--- src/rtl/blackjack_pkg.sv ---
// ---------------------------------------------------------------------------
// blackjack_pkg
//
// Shared definitions for the blackjack round controller:
//   - FSM state encoding (state_t / ST_* constants)
//   - per-player result codes (RES_NONE / RES_WIN / RES_LOSE / RES_PUSH)
//   - hand_add(): saturating hand-total addition. When BLACKJACK_SOFT_ACE_EN
//     is defined it also performs the soft-ace promotion/demotion and returns
//     the updated soft flag alongside the total.
//
// Configuration macro: BLACKJACK_SOFT_ACE_EN (undefined -> aces always 1).
// ---------------------------------------------------------------------------
package blackjack_pkg;

   // Internal arithmetic width of hand_add; callers zero-extend into it and
   // truncate the saturated result back to their own total width.
   localparam int SUM_W = 16;

   typedef logic [SUM_W-1:0] sum_t;
   typedef logic [SUM_W:0]   wide_t;

   typedef logic [2:0] state_t;
   localparam state_t ST_IDLE        = 3'd0;
   localparam state_t ST_DEAL        = 3'd1;
   localparam state_t ST_PLAYER_TURN = 3'd2;
   localparam state_t ST_DEALER_TURN = 3'd3;
   localparam state_t ST_SCORE       = 3'd4;
   localparam state_t ST_DONE        = 3'd5;

   typedef logic [1:0] result_t;
   localparam result_t RES_NONE = 2'b00;
   localparam result_t RES_WIN  = 2'b01;
   localparam result_t RES_LOSE = 2'b10;
   localparam result_t RES_PUSH = 2'b11;

`ifdef BLACKJACK_SOFT_ACE_EN
   typedef struct packed {
      logic soft;
      sum_t total;
   } hand_t;

   // An ace is promoted to 11 only when that cannot bust the hand. A soft
   // hand that goes over the limit is demoted by 10 in the same addition, so
   // the caller never sees a transient busted soft total.
   function automatic hand_t hand_add(input sum_t total, input logic soft,
                                      input sum_t card, input sum_t bust_limit,
                                      input sum_t max_total);
      wide_t sum;
      sum_t  value;
      hand_t r;
      value  = card;
      r.soft = soft;
      if (card == sum_t'(1) && ({1'b0, total} + wide_t'(11) <= {1'b0, bust_limit})) begin
         value  = sum_t'(11);
         r.soft = 1'b1;
      end
      sum = {1'b0, total} + {1'b0, value};
      if (r.soft && sum > {1'b0, bust_limit}) begin
         sum    = sum - wide_t'(10);
         r.soft = 1'b0;
      end
      if (sum > {1'b0, max_total}) begin
         sum = {1'b0, max_total};
      end
      r.total = sum[SUM_W-1:0];
      return r;
   endfunction
`else
   // Plain saturating add: totals stick at max_total instead of wrapping.
   function automatic sum_t hand_add(input sum_t total, input sum_t card,
                                     input sum_t bust_limit, input sum_t max_total);
      wide_t sum;
      sum = {1'b0, total} + {1'b0, card};
      if (sum > {1'b0, max_total}) begin
         sum = {1'b0, max_total};
      end
      // bust_limit only matters for the soft-ace adjustment
      if (bust_limit > max_total) begin
         sum = {1'b0, max_total};
      end
      return sum[SUM_W-1:0];
   endfunction
`endif

endpackage

--- src/rtl/card_source.sv ---
// ---------------------------------------------------------------------------
// card_source
//
// Free-running card generator: counts 1, 2, ..., CARD_MAX, 1, ... advancing
// every clock. The card dealt in a cycle is the value held in that cycle.
//
// Ports:
//   Clock  in   system clock
//   reset  in   synchronous active-high reset, loads the counter with 1
//   card   out  current card value (1..CARD_MAX)
// ---------------------------------------------------------------------------
module card_source
   import blackjack_pkg::*;
#(
   parameter  int CARD_MAX = 10,
   localparam int CARD_W   = $clog2(CARD_MAX + 1)
) (
   input  logic              Clock,
   input  logic              reset,
   output logic [CARD_W-1:0] card
);

   logic [CARD_W-1:0] card_q;
   logic [CARD_W-1:0] card_d;

   // Wrap back to 1 at the top; >= also recovers from any stray value.
   always_comb begin
      if (card_q >= CARD_W'(CARD_MAX)) begin
         card_d = CARD_W'(1);
      end else begin
         card_d = card_q + CARD_W'(1);
      end
   end

   always_ff @(posedge Clock) begin
      if (reset) begin
         card_q <= CARD_W'(1);
      end else begin
         card_q <= card_d;
      end
   end

   assign card = card_q;

endmodule

--- src/rtl/blackjack_engine.sv ---
// ---------------------------------------------------------------------------
// blackjack_engine
//
// Multi-player blackjack round controller. Deals from an internal
// card_source, runs player turns (hit/stand), the dealer turn and scoring,
// and presents every hand total plus a per-player result.
//
// Ports:
//   Clock          in   system clock
//   reset          in   synchronous active-high reset (aborts any round)
//   start          in   level; rising edge starts a round from IDLE/DONE
//   hit            in   level; rising edge draws a card for the active player
//   stand          in   level; rising edge ends the active player's turn
//   phand          out  player totals, player i at [i*SCORE_W +: SCORE_W]
//   dhand          out  dealer total
//   active_player  out  index of the player whose turn it is
//   result         out  2 bits per player: 00 none, 01 win, 10 lose, 11 push
//   done           out  high while result is valid
//
// Configuration macro: BLACKJACK_SOFT_ACE_EN enables soft-ace handling
// (ace counts 11 when safe, demoted to 1 on a later bust).
// ---------------------------------------------------------------------------
module blackjack_engine
   import blackjack_pkg::*;
#(
   parameter  int NUM_PLAYERS  = 2,
   parameter  int SCORE_W      = 5,
   parameter  int CARD_MAX     = 10,
   parameter  int DEALER_STAND = 17,
   parameter  int BUST_LIMIT   = 21,
   localparam int AP_W         = (NUM_PLAYERS > 1) ? $clog2(NUM_PLAYERS) : 1
) (
   input  logic                           Clock,
   input  logic                           reset,
   input  logic                           start,
   input  logic                           hit,
   input  logic                           stand,
   output logic [NUM_PLAYERS*SCORE_W-1:0] phand,
   output logic [SCORE_W-1:0]             dhand,
   output logic [AP_W-1:0]                active_player,
   output logic [2*NUM_PLAYERS-1:0]       result,
   output logic                           done
);

   localparam int CARD_W    = $clog2(CARD_MAX + 1);
   localparam int DEAL_W    = $clog2(2 * NUM_PLAYERS + 1);
   localparam int MAX_TOTAL = (2 ** SCORE_W) - 1;

   localparam logic [SCORE_W-1:0] BUST_S  = SCORE_W'(BUST_LIMIT);
   localparam logic [SCORE_W-1:0] STAND_S = SCORE_W'(DEALER_STAND);
   localparam logic [DEAL_W-1:0]  DEAL_LAST = DEAL_W'(2 * NUM_PLAYERS);
   localparam logic [AP_W-1:0]    LAST_P  = AP_W'(NUM_PLAYERS - 1);

   // Parameter sanity: totals must be able to represent the worst bust.
   if (NUM_PLAYERS < 1 || NUM_PLAYERS > 4) begin : g_bad_players
      $error("blackjack_engine: NUM_PLAYERS must be 1..4");
   end
   if (BUST_LIMIT + CARD_MAX > MAX_TOTAL) begin : g_bad_width
      $error("blackjack_engine: SCORE_W too narrow for BUST_LIMIT+CARD_MAX");
   end
   if (SCORE_W > SUM_W) begin : g_bad_sum
      $error("blackjack_engine: SCORE_W exceeds hand_add width");
   end

   logic [CARD_W-1:0] card;

   card_source #(.CARD_MAX(CARD_MAX)) u_card_source (
      .Clock (Clock),
      .reset (reset),
      .card  (card)
   );

   state_t                    state_q, state_d;
   logic [DEAL_W-1:0]         deal_cnt_q, deal_cnt_d;
   logic [AP_W-1:0]           active_player_q, active_player_d;
   logic [SCORE_W-1:0]        p_total_q [NUM_PLAYERS];
   logic [SCORE_W-1:0]        p_total_d [NUM_PLAYERS];
   logic [SCORE_W-1:0]        dhand_q, dhand_d;
   logic [2*NUM_PLAYERS-1:0]  result_q, result_d;
   logic                      done_q, done_d;
   logic [2:0]                in_prev_q, in_prev_d;
`ifdef BLACKJACK_SOFT_ACE_EN
   logic                      p_soft_q [NUM_PLAYERS];
   logic                      p_soft_d [NUM_PLAYERS];
   logic                      d_soft_q, d_soft_d;
   logic                      add_in_soft;
   logic                      add_soft;
   hand_t                     add_res;
`endif

   logic                      start_edge, hit_edge, stand_edge;
   logic                      sel_dealer;
   logic [AP_W-1:0]           sel_player;
   logic [SCORE_W-1:0]        add_in_total;
   logic [SCORE_W-1:0]        add_total;
   logic                      advance;
   logic                      all_bust;
   logic                      dealer_bust;

   // Edge detection: previous level of {stand, hit, start}.
   always_comb begin
      in_prev_d  = {stand, hit, start};
      start_edge = start & ~in_prev_q[0];
      hit_edge   = hit   & ~in_prev_q[1];
      stand_edge = stand & ~in_prev_q[2];
   end

   // At most one hand receives a card per cycle, so a single adder serves the
   // deal, player hits and dealer draws. This block picks which hand feeds it.
   always_comb begin
      sel_dealer = 1'b1;
      sel_player = '0;
      if (state_q == ST_DEAL && deal_cnt_q < DEAL_LAST) begin
         sel_dealer = 1'b0;
         if (deal_cnt_q < DEAL_W'(NUM_PLAYERS)) begin
            sel_player = AP_W'(deal_cnt_q);
         end else begin
            sel_player = AP_W'(deal_cnt_q - DEAL_W'(NUM_PLAYERS));
         end
      end else if (state_q == ST_PLAYER_TURN) begin
         sel_dealer = 1'b0;
         sel_player = active_player_q;
      end
      add_in_total = dhand_q;
`ifdef BLACKJACK_SOFT_ACE_EN
      add_in_soft = d_soft_q;
`endif
      for (int i = 0; i < NUM_PLAYERS; i++) begin
         if (!sel_dealer && sel_player == AP_W'(i)) begin
            add_in_total = p_total_q[i];
`ifdef BLACKJACK_SOFT_ACE_EN
            add_in_soft = p_soft_q[i];
`endif
         end
      end
   end

`ifdef BLACKJACK_SOFT_ACE_EN
   always_comb begin
      add_res   = hand_add(sum_t'(add_in_total), add_in_soft, sum_t'(card),
                           sum_t'(BUST_LIMIT), sum_t'(MAX_TOTAL));
      add_total = SCORE_W'(add_res.total);
      add_soft  = add_res.soft;
   end
`else
   assign add_total = SCORE_W'(hand_add(sum_t'(add_in_total), sum_t'(card),
                                        sum_t'(BUST_LIMIT), sum_t'(MAX_TOTAL)));
`endif

   // Round FSM. Hands, result and done are held everywhere except where a
   // state explicitly writes them; DONE keeps the finished round on display.
   // With soft aces the total already counts the ace as 11, so comparing the
   // total against DEALER_STAND makes the dealer stand on soft 17.
   always_comb begin
      state_d         = state_q;
      deal_cnt_d      = deal_cnt_q;
      active_player_d = active_player_q;
      dhand_d         = dhand_q;
      result_d        = result_q;
      done_d          = done_q;
      advance         = 1'b0;
      all_bust        = 1'b1;
      dealer_bust     = (dhand_q > BUST_S);
      for (int i = 0; i < NUM_PLAYERS; i++) begin
         p_total_d[i] = p_total_q[i];
         if (p_total_q[i] <= BUST_S) begin
            all_bust = 1'b0;
         end
      end
`ifdef BLACKJACK_SOFT_ACE_EN
      d_soft_d = d_soft_q;
      for (int i = 0; i < NUM_PLAYERS; i++) begin
         p_soft_d[i] = p_soft_q[i];
      end
`endif

      case (state_q)
         ST_IDLE, ST_DONE: begin
            if (start_edge) begin
               for (int i = 0; i < NUM_PLAYERS; i++) begin
                  p_total_d[i] = '0;
`ifdef BLACKJACK_SOFT_ACE_EN
                  p_soft_d[i] = 1'b0;
`endif
               end
`ifdef BLACKJACK_SOFT_ACE_EN
               d_soft_d = 1'b0;
`endif
               dhand_d         = '0;
               result_d        = '0;
               done_d          = 1'b0;
               deal_cnt_d      = '0;
               active_player_d = '0;
               state_d         = ST_DEAL;
            end
         end

         ST_DEAL: begin
            if (sel_dealer) begin
               dhand_d = add_total;
`ifdef BLACKJACK_SOFT_ACE_EN
               d_soft_d = add_soft;
`endif
            end else begin
               for (int i = 0; i < NUM_PLAYERS; i++) begin
                  if (sel_player == AP_W'(i)) begin
                     p_total_d[i] = add_total;
`ifdef BLACKJACK_SOFT_ACE_EN
                     p_soft_d[i] = add_soft;
`endif
                  end
               end
            end
            if (deal_cnt_q == DEAL_LAST) begin
               deal_cnt_d      = '0;
               active_player_d = '0;
               state_d         = ST_PLAYER_TURN;
            end else begin
               deal_cnt_d = deal_cnt_q + DEAL_W'(1);
            end
         end

         ST_PLAYER_TURN: begin
            // stand takes priority over a simultaneous hit
            if (stand_edge) begin
               advance = 1'b1;
            end else if (hit_edge) begin
               for (int i = 0; i < NUM_PLAYERS; i++) begin
                  if (active_player_q == AP_W'(i)) begin
                     p_total_d[i] = add_total;
`ifdef BLACKJACK_SOFT_ACE_EN
                     p_soft_d[i] = add_soft;
`endif
                  end
               end
               if (add_total > BUST_S) begin
                  advance = 1'b1;
               end
            end
            if (advance) begin
               if (active_player_q == LAST_P) begin
                  state_d = ST_DEALER_TURN;
               end else begin
                  active_player_d = active_player_q + AP_W'(1);
               end
            end
         end

         ST_DEALER_TURN: begin
            if (all_bust) begin
               state_d = ST_SCORE;
            end else if (dhand_q < STAND_S) begin
               dhand_d = add_total;
`ifdef BLACKJACK_SOFT_ACE_EN
               d_soft_d = add_soft;
`endif
            end else begin
               state_d = ST_SCORE;
            end
         end

         ST_SCORE: begin
            for (int i = 0; i < NUM_PLAYERS; i++) begin
               if (p_total_q[i] > BUST_S) begin
                  result_d[2*i +: 2] = RES_LOSE;
               end else if (dealer_bust) begin
                  result_d[2*i +: 2] = RES_WIN;
               end else if (p_total_q[i] > dhand_q) begin
                  result_d[2*i +: 2] = RES_WIN;
               end else if (p_total_q[i] == dhand_q) begin
                  result_d[2*i +: 2] = RES_PUSH;
               end else begin
                  result_d[2*i +: 2] = RES_LOSE;
               end
            end
            done_d  = 1'b1;
            state_d = ST_DONE;
         end

         default: begin
            state_d = ST_IDLE;
         end
      endcase
   end

   always_ff @(posedge Clock) begin
      if (reset) begin
         state_q         <= ST_IDLE;
         deal_cnt_q      <= '0;
         active_player_q <= '0;
         dhand_q         <= '0;
         result_q        <= '0;
         done_q          <= 1'b0;
         in_prev_q       <= '0;
         for (int i = 0; i < NUM_PLAYERS; i++) begin
            p_total_q[i] <= '0;
         end
      end else begin
         state_q         <= state_d;
         deal_cnt_q      <= deal_cnt_d;
         active_player_q <= active_player_d;
         dhand_q         <= dhand_d;
         result_q        <= result_d;
         done_q          <= done_d;
         in_prev_q       <= in_prev_d;
         for (int i = 0; i < NUM_PLAYERS; i++) begin
            p_total_q[i] <= p_total_d[i];
         end
      end
   end

`ifdef BLACKJACK_SOFT_ACE_EN
   always_ff @(posedge Clock) begin
      if (reset) begin
         d_soft_q <= 1'b0;
         for (int i = 0; i < NUM_PLAYERS; i++) begin
            p_soft_q[i] <= 1'b0;
         end
      end else begin
         d_soft_q <= d_soft_d;
         for (int i = 0; i < NUM_PLAYERS; i++) begin
            p_soft_q[i] <= p_soft_d[i];
         end
      end
   end
`endif

   for (genvar g = 0; g < NUM_PLAYERS; g++) begin : g_pack
      assign phand[g*SCORE_W +: SCORE_W] = p_total_q[g];
   end

   assign dhand         = dhand_q;
   assign active_player = active_player_q;
   assign result        = result_q;
   assign done          = done_q;

endmodule

--- config.mk ---
export PLATFORM = asap7
export DESIGN_NAME = blackjack_engine
export DESIGN_NICKNAME = d
export VERILOG_FILES = /design/src/rtl/blackjack_pkg.sv /design/src/rtl/card_source.sv /design/src/rtl/blackjack_engine.sv
export SDC_FILE = /design/constraint.sdc
export NUM_CORES = 1
export LEC_CHECK = 0
export BUFFER_PORTS_ARGS = -buffer_cell BUFx2_ASAP7_75t_R
export CORE_ASPECT_RATIO = 1.2
export CORE_MARGIN = 1.2
export CORE_UTILIZATION = 60
export CORNER = TC
export DETAILED_ROUTE_END_ITERATION = 16
export PLACE_DENSITY_LB_ADDON = 0.25
export SKIP_LAST_GASP = 1
export SYNTH_ARGS = -nofsm -noshare
export SYNTH_HDL_FRONTEND = slang
export SYNTH_SLANG_ARGS = --single-unit
--- constraint.sdc ---
# times in ps, capacitances in fF
create_clock -name Clock -period 625 [get_ports Clock]
set_input_delay 62.5 -clock Clock [delete_from_list [all_inputs] [get_ports Clock]]
set_output_delay 62.5 -clock Clock [all_outputs]
set_load 3 [all_outputs]
==> results by group, run 1 <==
Run status
  – Status: finished clean

Timing
  – RSZ-0062 raised after global routing: no
  – Endpoints failing setup: 0
  – Clock skew: 4.900 ps
  – Setup TNS: 0 ps
  – Worst-Margin Slew: 135.3 ps
  – Slew HR: 57.70%
  – Fin crit period: 510.6 ps
  – Final Cycle Share: 81.69%
  – Slew Viols, Final: 0
  – Final Hold Viols: 0
  – Max frequency: 1959 MHz

Global routing
  – M4 Use GR: 2.175%
  – GRT M3 Usage: 18.95%
  – Global-route wire length before repair: 1.200 mm
  – Vias in the first global route: 2598
  – Overflow after GRT: 0
  – GR Layer Usage M2: 18.30%
  – GRT busiest layer: M3
  – Largest net degree at the start of global routing: 22
  – Overall Global Routing Usage: 8.746%

Clocking
  – Clk sinks: 34
  – Latest clock arrival within the worst-skew pair: 55 ps
  – Max clock buf depth: 2
  – CTS Root Buffer Type: BUFx2
  – CTS Hold Buffers Added: 0
  – Postcts setup bufs: 0
  – CTS tree: built
  – Total CTS buffers: 5
  – H-tree level count: 2
  – # resized after CTS: 0
  – Clk slew on worst S/H paths: 38 ps

Placement
  – Port Buffers: 25
  – Area after DPL: 39.06 um^2
  – RePlAce Congestion: 0.5269
  – HPWL after DPL: 556.2 um

Power and ir drop
  – Switching Share: 43.52%
  – Gate power share: 64.6%
  – Pleak: 38.95 nW
  – Sw Pwr: 0.2128 mW
  – Clock share of power: 13.5%
  – Pwr dens: 12110 nW/um^2
  – Peak supply drop: 2.775 mV
  – Seq pwr share: 22.0%
  – Internal power: 0.2762 mW

Logic synthesis
  – Register area share after synthesis: 26.87%
  – Area contributors post-synth: DFFHQNx1 (27%), OA21x2 (6.4%), AO21x1 (5.7%)
  – Unique masters post-synth: 39
  – Synth top area share: 26.87%
  – Mapped Area: 36.90 um^2
  – Synth area leader: DFFHQNx1
  – Most frequent cell after synthesis: INVx1
  – Post-Synthesis Cells: 319
  – Ys async rst share: 0%
  – Net Count, Synth: 325
  – Syn. warnings: 1
  – Synth Register Bits: 34
  – Synth Flop Type: DFFHQNx1
  – Mapped Avg Cell Area: 0.1157 um^2
  – Top post-synthesis cells by count: INVx1 (40), DFFHQNx1 (34), AO21x1 (24)

Floorplan
  – Core Footprint: 59.21 um^2
  – DIE HEIGHT: 10.99 um
  – Rows: 31
  – Io pins: 26
  – Die footprint: 105.1 um^2
  – Die W: 9.559 um
  – Initial core utilization: 62.32%

Route
  – Routed WL: 724 um
  – Routed Antenna Nets: 0
  – Router iterations before antenna repair: 4
  – Avg Vias per Cell: 6.990
  – Vias: 2775
  – Drt drc: 0
  – Initial DRC count: 57
  – WL/cell: 1.824 um

Worst setup path
  – Startpoint Class: register
  – Critical Path AT: 554 ps
  – Worst-path fanout max: 16
  – Setup CP Type: register to register
  – Critical Path RT: 668 ps
  – Critical Path End Type: register
  – R2R setup slack: 114 ps

Cells and area
  – Share of layout cells above drive strength 1: 38.21%
  – Filler cells: 339
  – Final nets: 340
  – ANT cells: 0
  – Final Cell Area: 40.37 um^2
  – Area Growth Syn to Fin: 9.403%

Run
  – MaxCap Viol Count: 0

Hold path
  – HP Class: input pin to register
[flip-flops by register name, summed over array words and instances (netlist names)]
register,cells
p_total_q,10
state_q,3
done,1
deal_cnt_q,3
u_card_source.card,4
active_player,1
dhand,5
result,4
in_prev_q,3
[power groups by stage]
| stage | registers (mW) | clock network [mW] | logic (mW) |
|---|---|---|---|
| after detailed placement | 0.111 | 0 | 0.313 |
| after floorplan | 0.101 | 0 | 0.297 |
| final | 0.107 | 0.0658 | 0.316 |
| after CTS | 0.107 | 0.0655 | 0.314 |
| after global placement | 0.110 | 0 | 0.311 |
| after global routing | 0.109 | 0.0676 | 0.330 |
[path summary, 6_finish.rpt]
check                                from                          to  cells after the start
setup / recovery  state_q[2]$_SDFFE_PP0P_  active_player$_SDFFE_PP0P_                     12
hold / removal                      start     in_prev_q[0]$_SDFF_PP0_                      2
setup reg to reg  state_q[2]$_SDFFE_PP0P_  active_player$_SDFFE_PP0P_                     12
hold reg to reg    result[3]$_SDFFE_PP0P_      result[3]$_SDFFE_PP0P_                      2
[layout by cell type, fill, tap and decap left out, types with 8 or more instances in the layout]
cell	synthesis	final
BUFx2	13	30
AND4x1	8	8
OA211x2	16	16
AND3x1	8	8
INVx1	40	40
AND2x2	20	20
AO21x1	24	24
OR3x1	21	21
OR2x2	9	9
NOR2x1	16	16
NAND2x1	22	22
OA21x2	23	23
AOI21x1	8	8
DFFHQNx1	34	34
OAI22x1	8	8
[metrics by stage]
stage / util, % / setup slack (ps) / hold slack (ps) / instances / power [mW]
6_report: 68.19 / 114.4 / 22.96 / 397 / 0.4890
5_1_grt: 68.19 / 101.1 / 20.15 / 397 / 0.5063
4_1_cts: 68.19 / 118.6 / 23.45 / 397 / 0.4873
3_5_place_dp: 65.97 / 124.2 / 64.88 / 389 / 0.4234
3_3_place_gp: 65.97 / 127.3 / 65.12 / 389 / 0.4216
2_1_floorplan: - / 164.3 / 63.50 / 319 / 0.3987
[routing by layer]
layer  share of wire, %  wire length [um]
M7                    0                 0
M6                    0                 0
M5                  3.3                24
M4                  8.8                64
M3                   53               383
M2                   35               251
[logic make-up (layout without fill, tap and decap cells)]
kind of cell,after synthesis,after routing,share of synthesized area [%]
flops,34,34,26.87
buf+inv,61,77,9.482
xor+xnor,8,8,3.516
simple gates,112,112,27.22
fa+ha+maj,7,7,2.687
compound gates,97,97,30.23
[worst max-delay path: stages, from the launching register on]
cell and delay [ps]:
DFFHQNx1 109, AND4x1 75, OR3x2 34, AO31x2 26
NAND2x1 15, FAx1 28, XNOR2x2 43, XNOR2x1 24
OR2x2 28, OA21x2 24, OA211x2 35, OR4x1 40
AOI221x1 15
[area by class of cell]
class	instances	area, um^2	area share, %
multi-input cells	224	23.49	58.18
flip-flops and latches	34	9.914	24.56
inverters	44	2.027	5.020
repair buffers	25	1.823	4.514
well taps	62	1.808	4.478
clock buffers	7	1.239	3.070
clock inverters	1	0.07290	0.1806
No activity file was read; power rests on OpenSTA's default activity.
==> run 2: changes to the inputs <==
- CORE_UTILIZATION: 60 -> 54
- clock period: 625 -> 460 ps (I/O delays scaled with it)
==> results by group, run 2 (synthesized netlist as in run 1, its figures left out) <==
Global routing
  – Largest net degree at the start of global routing: 22 (unchanged)
  – Vias in the first global route: 2660 (was 2598)
  – Overflow after GRT: 0 (unchanged)
  – Global-route wire length before repair: 1.226 mm (was 1.200 mm)
  – Overall Global Routing Usage: 8.185% (was 8.746%)

Worst setup path
  – R2r startpoint: state_q[0]$_SDFFE_PP0P_ (was state_q[2]$_SDFFE_PP0P_)
  – R2R setup slack: 5 ps (was 114 ps)
  – RR Endpoint: active_player$_SDFFE_PP0P_ (unchanged)
  – Critical Path End Type: register (unchanged)
  – Critical Path RT: 499 ps (was 668 ps)
  – Worst-path fanout max: 5 (was 16)
  – Startpoint Class: register (unchanged)
  – Setup CP Type: register to register (unchanged)
  – Critical Path AT: 494 ps (was 554 ps)
  – Reg2reg path depth: 13 (was 12)

Placement
  – Port Buffers: 25 (unchanged)
  – HPWL after DPL: 580.5 um (was 556.2 um)
  – Post-place setup slack: 6.963 ps (was 124.2 ps)
  – RePlAce Congestion: 0.5400 (was 0.5269)
  – Area after DPL: 40.59 um^2 (was 39.06 um^2)

Clocking
  – H-tree level count: 2 (unchanged)
  – Latest clock arrival within the worst-skew pair: 56 ps (was 55 ps)
  – CTS tree: built (unchanged)
  – Clk slew on worst S/H paths: 38 ps (about the same)
  – CTS Root Buffer Type: BUFx2 (unchanged)
  – Clk sinks: 34 (unchanged)
  – Total CTS buffers: 5 (unchanged)
  – Max clock buf depth: 2 (unchanged)

Floorplan
  – DIE HEIGHT: 11.46 um (was 10.99 um)
  – Core Footprint: 64.39 um^2 (was 59.21 um^2)
  – Rows: 32 (was 31)
  – Die W: 9.946 um (was 9.559 um)
  – Die footprint: 113.9 um^2 (was 105.1 um^2)
  – Initial core utilization: 57.31% (was 62.32%)
  – Io pins: 26 (unchanged)

Timing
  – Final Hold Viols: 0 (unchanged)
  – Slew HR: 58.28% (was 57.70%)
  – Final Cycle Share: 98.94% (was 81.69%)
  – Fin crit period: 455.1 ps (was 510.6 ps)
  – Endpoints failing setup: 0 (unchanged)
  – Max frequency: 2197 MHz (was 1959 MHz)
  – Worst-Margin Slew: 133.5 ps (was 135.3 ps)
  – Slew Viols, Final: 0 (unchanged)
  – RSZ-0062 raised after global routing: yes (was no)
  – Worst setup margin: 4.879 ps (was 114.4 ps)
  – Clock skew: 6.341 ps (was 4.900 ps)

Cells and area
  – ANT cells: 0 (unchanged)
  – Area Growth Syn to Fin: 14.86% (was 9.403%)
  – Most frequent cells in the layout: INVx1 (40), DFFHQNx1 (33), BUFx2 (30) (was INVx1 (40), DFFHQNx1 (34), BUFx2 (30))
  – Share of layout cells above drive strength 1: 42.54% (was 38.21%)
  – Final Cell Area: 42.38 um^2 (was 40.37 um^2)
  – Number of flip-flops under the largest register name: 10 (unchanged)
  – Most flops, register: p_total_q (unchanged)
  – Final nets: 360 (was 340)
  – Commonest non-fill, non-tap cell in the layout: INVx1 (unchanged)

Route
  – Routed Antenna Nets: 0 (unchanged)
  – WL M3: 400 um (was 383 um)
  – Router iterations before antenna repair: 3 (was 4)
  – M4 WL: 59 um (was 64 um)
  – Drt drc: 0 (unchanged)
  – WL/cell: 1.823 um (was 1.824 um)
  – M2 WL: 280 um (was 251 um)
  – Vias: 2914 (was 2775)
  – Avg Vias per Cell: 6.955 (was 6.990)
  – Initial DRC count: 52 (was 57)
  – Routed WL: 764 um (was 724 um)

Power and ir drop
  – Pwr dens: 16740 nW/um^2 (was 12110 nW/um^2)
  – Tot Pwr: 0.7094 mW (was 0.4890 mW)
  – Pleak: 42.59 nW (was 38.95 nW)
  – Peak supply drop: 3.337 mV (was 2.775 mV)

Hold path
  – Hold Path End: in_prev_q[1]$_SDFF_PP0_ (was in_prev_q[0]$_SDFF_PP0_)
  – HP Class: input pin to register (unchanged)
  – Hold Crit Depth: 2 (unchanged)
  – Hold path start: hit (was start)

Run
  – MaxCap Viol Count: 0 (unchanged)

Run status
  – Status: finished clean (unchanged)
[run 2: worst max path at each step]
stage | startpoint | to | slack [ps]
2_1_floorplan | state_q[0]$_SDFFE_PP0P_ | active_player$_SDFFE_PP0P_ | 2
3_3_place_gp | state_q[0]$_SDFFE_PP0P_ | active_player$_SDFFE_PP0P_ | 10
3_5_place_dp | state_q[0]$_SDFFE_PP0P_ | active_player$_SDFFE_PP0P_ | 7
4_1_cts | state_q[0]$_SDFFE_PP0P_ | active_player$_SDFFE_PP0P_ | 0.4
5_1_grt | state_q[0]$_SDFFE_PP0P_ | active_player$_SDFFE_PP0P_ | -7
6_report | state_q[0]$_SDFFE_PP0P_ | active_player$_SDFFE_PP0P_ | 5
[run 2: stage by stage]
step / utilization, % / hold slack [ps] / setup TNS [ps] / instances
after detailed placement: 63.04 / 65.29 / 0 / 407
after global routing: 65.83 / 3.071 / -6.894 / 419
after CTS: 65.44 / 6.080 / 0 / 417
after floorplan: - / 53.04 / 0 / 319
final: 65.83 / 6.757 / 0 / 419
after global placement: 63.04 / 65.04 / 0 / 407
[run 2: report_power, final]
part / switching [mW] / leakage, nW / total (mW) / internal [mW]
sequential: 0.0225 / 7.58 / 0.139 / 0.116
clock: 0.0355 / 1.85 / 0.0905 / 0.0549
combinational: 0.241 / 33.2 / 0.480 / 0.239
total: 0.299 / 42.6 / 0.709 / 0.410
[run 2: area by class of cell]
| cell class | count | area, um^2 |
|---|---|---|
| Tap cell | 64 | 1.866 |
| Sequential cell | 34 | 9.929 |
| Clock inverter | 1 | 0.07290 |
| Inverter | 44 | 2.027 |
| Multi-Input combinational cell | 224 | 23.56 |
| Fill cell | 363 | 22.00 |
| Clock buffer | 7 | 1.239 |
| Timing Repair Buffer | 45 | 3.689 |
[run 2: timing repair]
action / CTS / global route
hold buffers: 0 / 0
setup buffers: 2 / 2
resized for setup: 2 / 2
pin swaps: 1 / 5
endpoints found under the setup margin: 1 / 1
[run 2: worst max-delay path: stages (launching register included)]
cell,delay (ps)
DFFHQNx2,76
INVx4,12
AND4x2,44
OA211x2,32
AO31x2,29
NAND2x2,11
FAx1,27
XNOR2x2,44
XNOR2x1,24
OR2x2,28
OA21x2,24
OA211x2,35
OR4x1,37
AOI221x1,15
[run 2: metal layers]
layer  part of all wire, %  GRT usage, %  vias up
M7                       0             0        -
M2                      37         17.25     1565
M1                       -             -     1161
M4                     7.7         2.027       23
M3                      52         17.72      165
M6                       0             0        0
M5                     3.1         2.336        0
==> run 3: changes to the inputs <==
- CAP_MARGIN: default -> 20
- clock period: 460 -> 390 ps (I/O delays scaled with it)
==> results by group, run 3 (synthesized netlist as in run 1, its figures left out) <==
Run status
  – Status: complete, but fails checks (was finished clean)
  – Failing checks: negative setup slack

Hold path
  – Hold path start: start (was hit)
  – Hold Crit Depth: 3 (was 2)
  – HP Class: input pin to register (unchanged)

Floorplan
  – Die footprint: 113.9 um^2 (unchanged)
  – DIE HEIGHT: 11.46 um (unchanged)
  – Die W: 9.946 um (unchanged)
  – Initial core utilization: 57.31% (unchanged)
  – Rows: 32 (unchanged)
  – Io pins: 26 (unchanged)
  – Core Footprint: 64.39 um^2 (unchanged)

Cells and area
  – Number of flip-flops under the largest register name: 10 (unchanged)
  – Reg area: 9.929 um^2 (unchanged)
  – Most frequent cells in the layout: BUFx3 (42), INVx1 (39), DFFHQNx1 (33), BUFx2 (33), AO21x1 (24) (was INVx1 (40), DFFHQNx1 (33), BUFx2 (30))
  – Multi-input logic area: 23.87 um^2 (was 23.56 um^2)
  – Area Growth Syn to Fin: 23.98% (was 14.86%)
  – Commonest non-fill, non-tap cell in the layout: BUFx3 (was INVx1)
  – ANT cells: 0 (unchanged)
  – Filler cells: 340 (was 363)
  – Final non-filler cell total: 451 (was 419)
  – Most flops, register: p_total_q (unchanged)
  – Final nets: 392 (was 360)
  – Share of layout cells above drive strength 1: 47.55% (was 42.54%)

Timing
  – Worst setup margin: -52.70 ps (was 4.879 ps)
  – Worst-Margin Slew: 127.1 ps (was 133.5 ps)
  – Final Hold Viols: 0 (unchanged)
  – Slew HR: 60.27% (was 58.28%)
  – RSZ-0062 raised after global routing: yes (unchanged)
  – Endpoints failing setup: 18 (was 0)
  – Clock skew: 5.888 ps (was 6.341 ps)
  – Fin crit period: 442.7 ps (was 455.1 ps)
  – Final Cycle Share: 113.5% (was 98.94%)
  – Max frequency: 2259 MHz (was 2197 MHz)
  – Setup TNS: -326.4 ps (was 0 ps)
  – Slew Viols, Final: 0 (unchanged)

Route
  – Routed WL: 788 um (was 764 um)
  – WL/cell: 1.747 um (was 1.823 um)
  – Router iterations before antenna repair: 4 (was 3)
  – Drt drc: 0 (unchanged)
  – Vias: 3038 (was 2914)
  – Routed Antenna Nets: 0 (unchanged)
  – Avg Vias per Cell: 6.736 (was 6.955)
  – Initial DRC count: 68 (was 52)

Clocking
  – CTS Root Buffer Type: BUFx2 (unchanged)
  – Clk slew on worst S/H paths: 38 ps (about the same)
  – CTS tree: built (unchanged)
  – Total CTS buffers: 5 (unchanged)
  – Max clock buf depth: 2 (unchanged)
  – H-tree level count: 2 (unchanged)
  – Clk sinks: 34 (unchanged)
  – Latest clock arrival within the worst-skew pair: 55 ps (was 56 ps)

Run
  – MaxCap Viol Count: 0 (unchanged)

Worst setup path
  – Reg2reg path depth: 13 (unchanged)
  – Setup CP Type: register to register (unchanged)
  – Worst Setup SP: state_q[0]$_SDFFE_PP0P_ (unchanged)
  – Critical Path End Type: register (unchanged)
  – Worst-path fanout max: 4 (was 5)
  – R2r startpoint: state_q[0]$_SDFFE_PP0P_ (unchanged)
  – Critical Path RT: 433 ps (was 499 ps)
  – Critical Path AT: 486 ps (was 494 ps)
  – Startpoint Class: register (unchanged)

Placement
  – Post-placement cell count: 432 (was 407)
  – HPWL after DPL: 620.6 um (was 580.5 um)
  – Port Buffers: 25 (unchanged)
  – RePlAce Congestion: 0.5506 (was 0.5400)

Power and ir drop
  – Internal power: 0.5415 mW (was 0.4103 mW)
  – Clock share of power: 11.5% (was 12.8%)
  – Gate power share: 71.3% (was 67.7%)
  – Peak supply drop: 4.447 mV (was 3.337 mV)
  – Pleak: 48.91 nW (was 42.59 nW)
  – Switching Share: 40.82% (was 42.16%)
  – Sw Pwr: 0.3735 mW (was 0.2991 mW)
  – Pwr dens: 20000 nW/um^2 (was 16740 nW/um^2)
  – Seq pwr share: 17.3% (was 19.6%)

Global routing
  – Overall Global Routing Usage: 8.503% (was 8.185%)
  – Vias in the first global route: 2792 (was 2660)
  – Global-route wire length before repair: 1.277 mm (was 1.226 mm)
  – Largest net degree at the start of global routing: 21 (was 22)
  – Overflow after GRT: 0 (unchanged)
run 3: cell types whose count changed in the layout (fill, tap and decap cells not counted):
| cell | previous run | this run |
|---|---|---|
| BUFx3 | 18 | 42 |
| BUFx6f | 2 | 7 |
| BUFx2 | 30 | 33 |
| AND3x2 | 2 | 0 |
| AND3x4 | 0 | 2 |
| AND2x2 | 20 | 19 |
| AND2x4 | 0 | 1 |
| AND4x1 | 7 | 8 |
| AND4x2 | 2 | 1 |
| INVx1 | 40 | 39 |
| INVx2 | 2 | 3 |
| NOR2x1 | 16 | 15 |
| NOR2x2 | 0 | 1 |
run 3: area by class of cell:
type,count,area share [%]
clock inverter,1,0.1593
timing repair buffer,77,14.72
multi-input combinational,224,52.17
clock buffer,7,2.709
tap,64,4.079
inverter,44,4.461
sequential,34,21.70
run 3: timing repair:
item,4_1_cts,5_1_grt
gates resized for setup,7,3
endpoints found under the hold margin,1,2
setup endpoints to repair,13,16
hold buffers,1,2
setup buffers,4,5
gates cloned,0,0
pin swaps,10,8
run 3: worst paths after layout:
| check | slack (ps) | end |
|---|---|---|
| setup reg to reg | -53 | active_player$_SDFFE_PP0P_ |
| hold / removal | 17 | in_prev_q[0]$_SDFF_PP0_ |
| setup / recovery | -53 | active_player$_SDFFE_PP0P_ |
| hold reg to reg | 65 | result[3]$_SDFFE_PP0P_ |
run 3: critical path, cell delays in order, from the launching register on:
cell and delay [ps]:
DFFHQNx2 76, INVx4 12, AND4x2 41, OA211x2 30
AO31x2 27, NAND2x1 12, FAx1 25, XNOR2x2 43
XNOR2x1 24, OR2x2 27, OA21x2 24, OA211x2 35
OR4x1 37, AOI221x1 16
run 3: stage by stage:
stage	setup slack [ps]	hold slack, ps	power (mW)	cell area [um^2]	utilization (%)
after global routing	-62.13	14.63	0.9448	45.75	71.06
final	-52.70	17.29	0.9150	45.75	71.06
after CTS	-49.69	0.2861	0.8984	44.89	69.72
after detailed placement	-54.77	64.99	0.7761	42.91	66.64
after global placement	-47.90	65.09	0.7735	42.91	66.64
after floorplan	-60.83	46.04	0.6403	36.93	-
run 3: layer usage:
metal / GRT usage, % / up-vias / routed length, um
M3: 18.44 / 153 / 413
M4: 1.814 / 24 / 67
M2: 18.07 / 1638 / 280
M5: 2.516 / 0 / 27
M6: 0 / 0 / 0
M1: - / 1223 / -
M7: 0 / - / 0
run 3: power groups by stage:
stage	logic (mW)	registers [mW]	clock network [mW]
2_1_floorplan	0.477	0.163	0
3_3_place_gp	0.611	0.162	0
3_5_place_dp	0.614	0.162	0
4_1_cts	0.635	0.158	0.105
5_1_grt	0.677	0.159	0.108
6_report	0.652	0.158	0.105
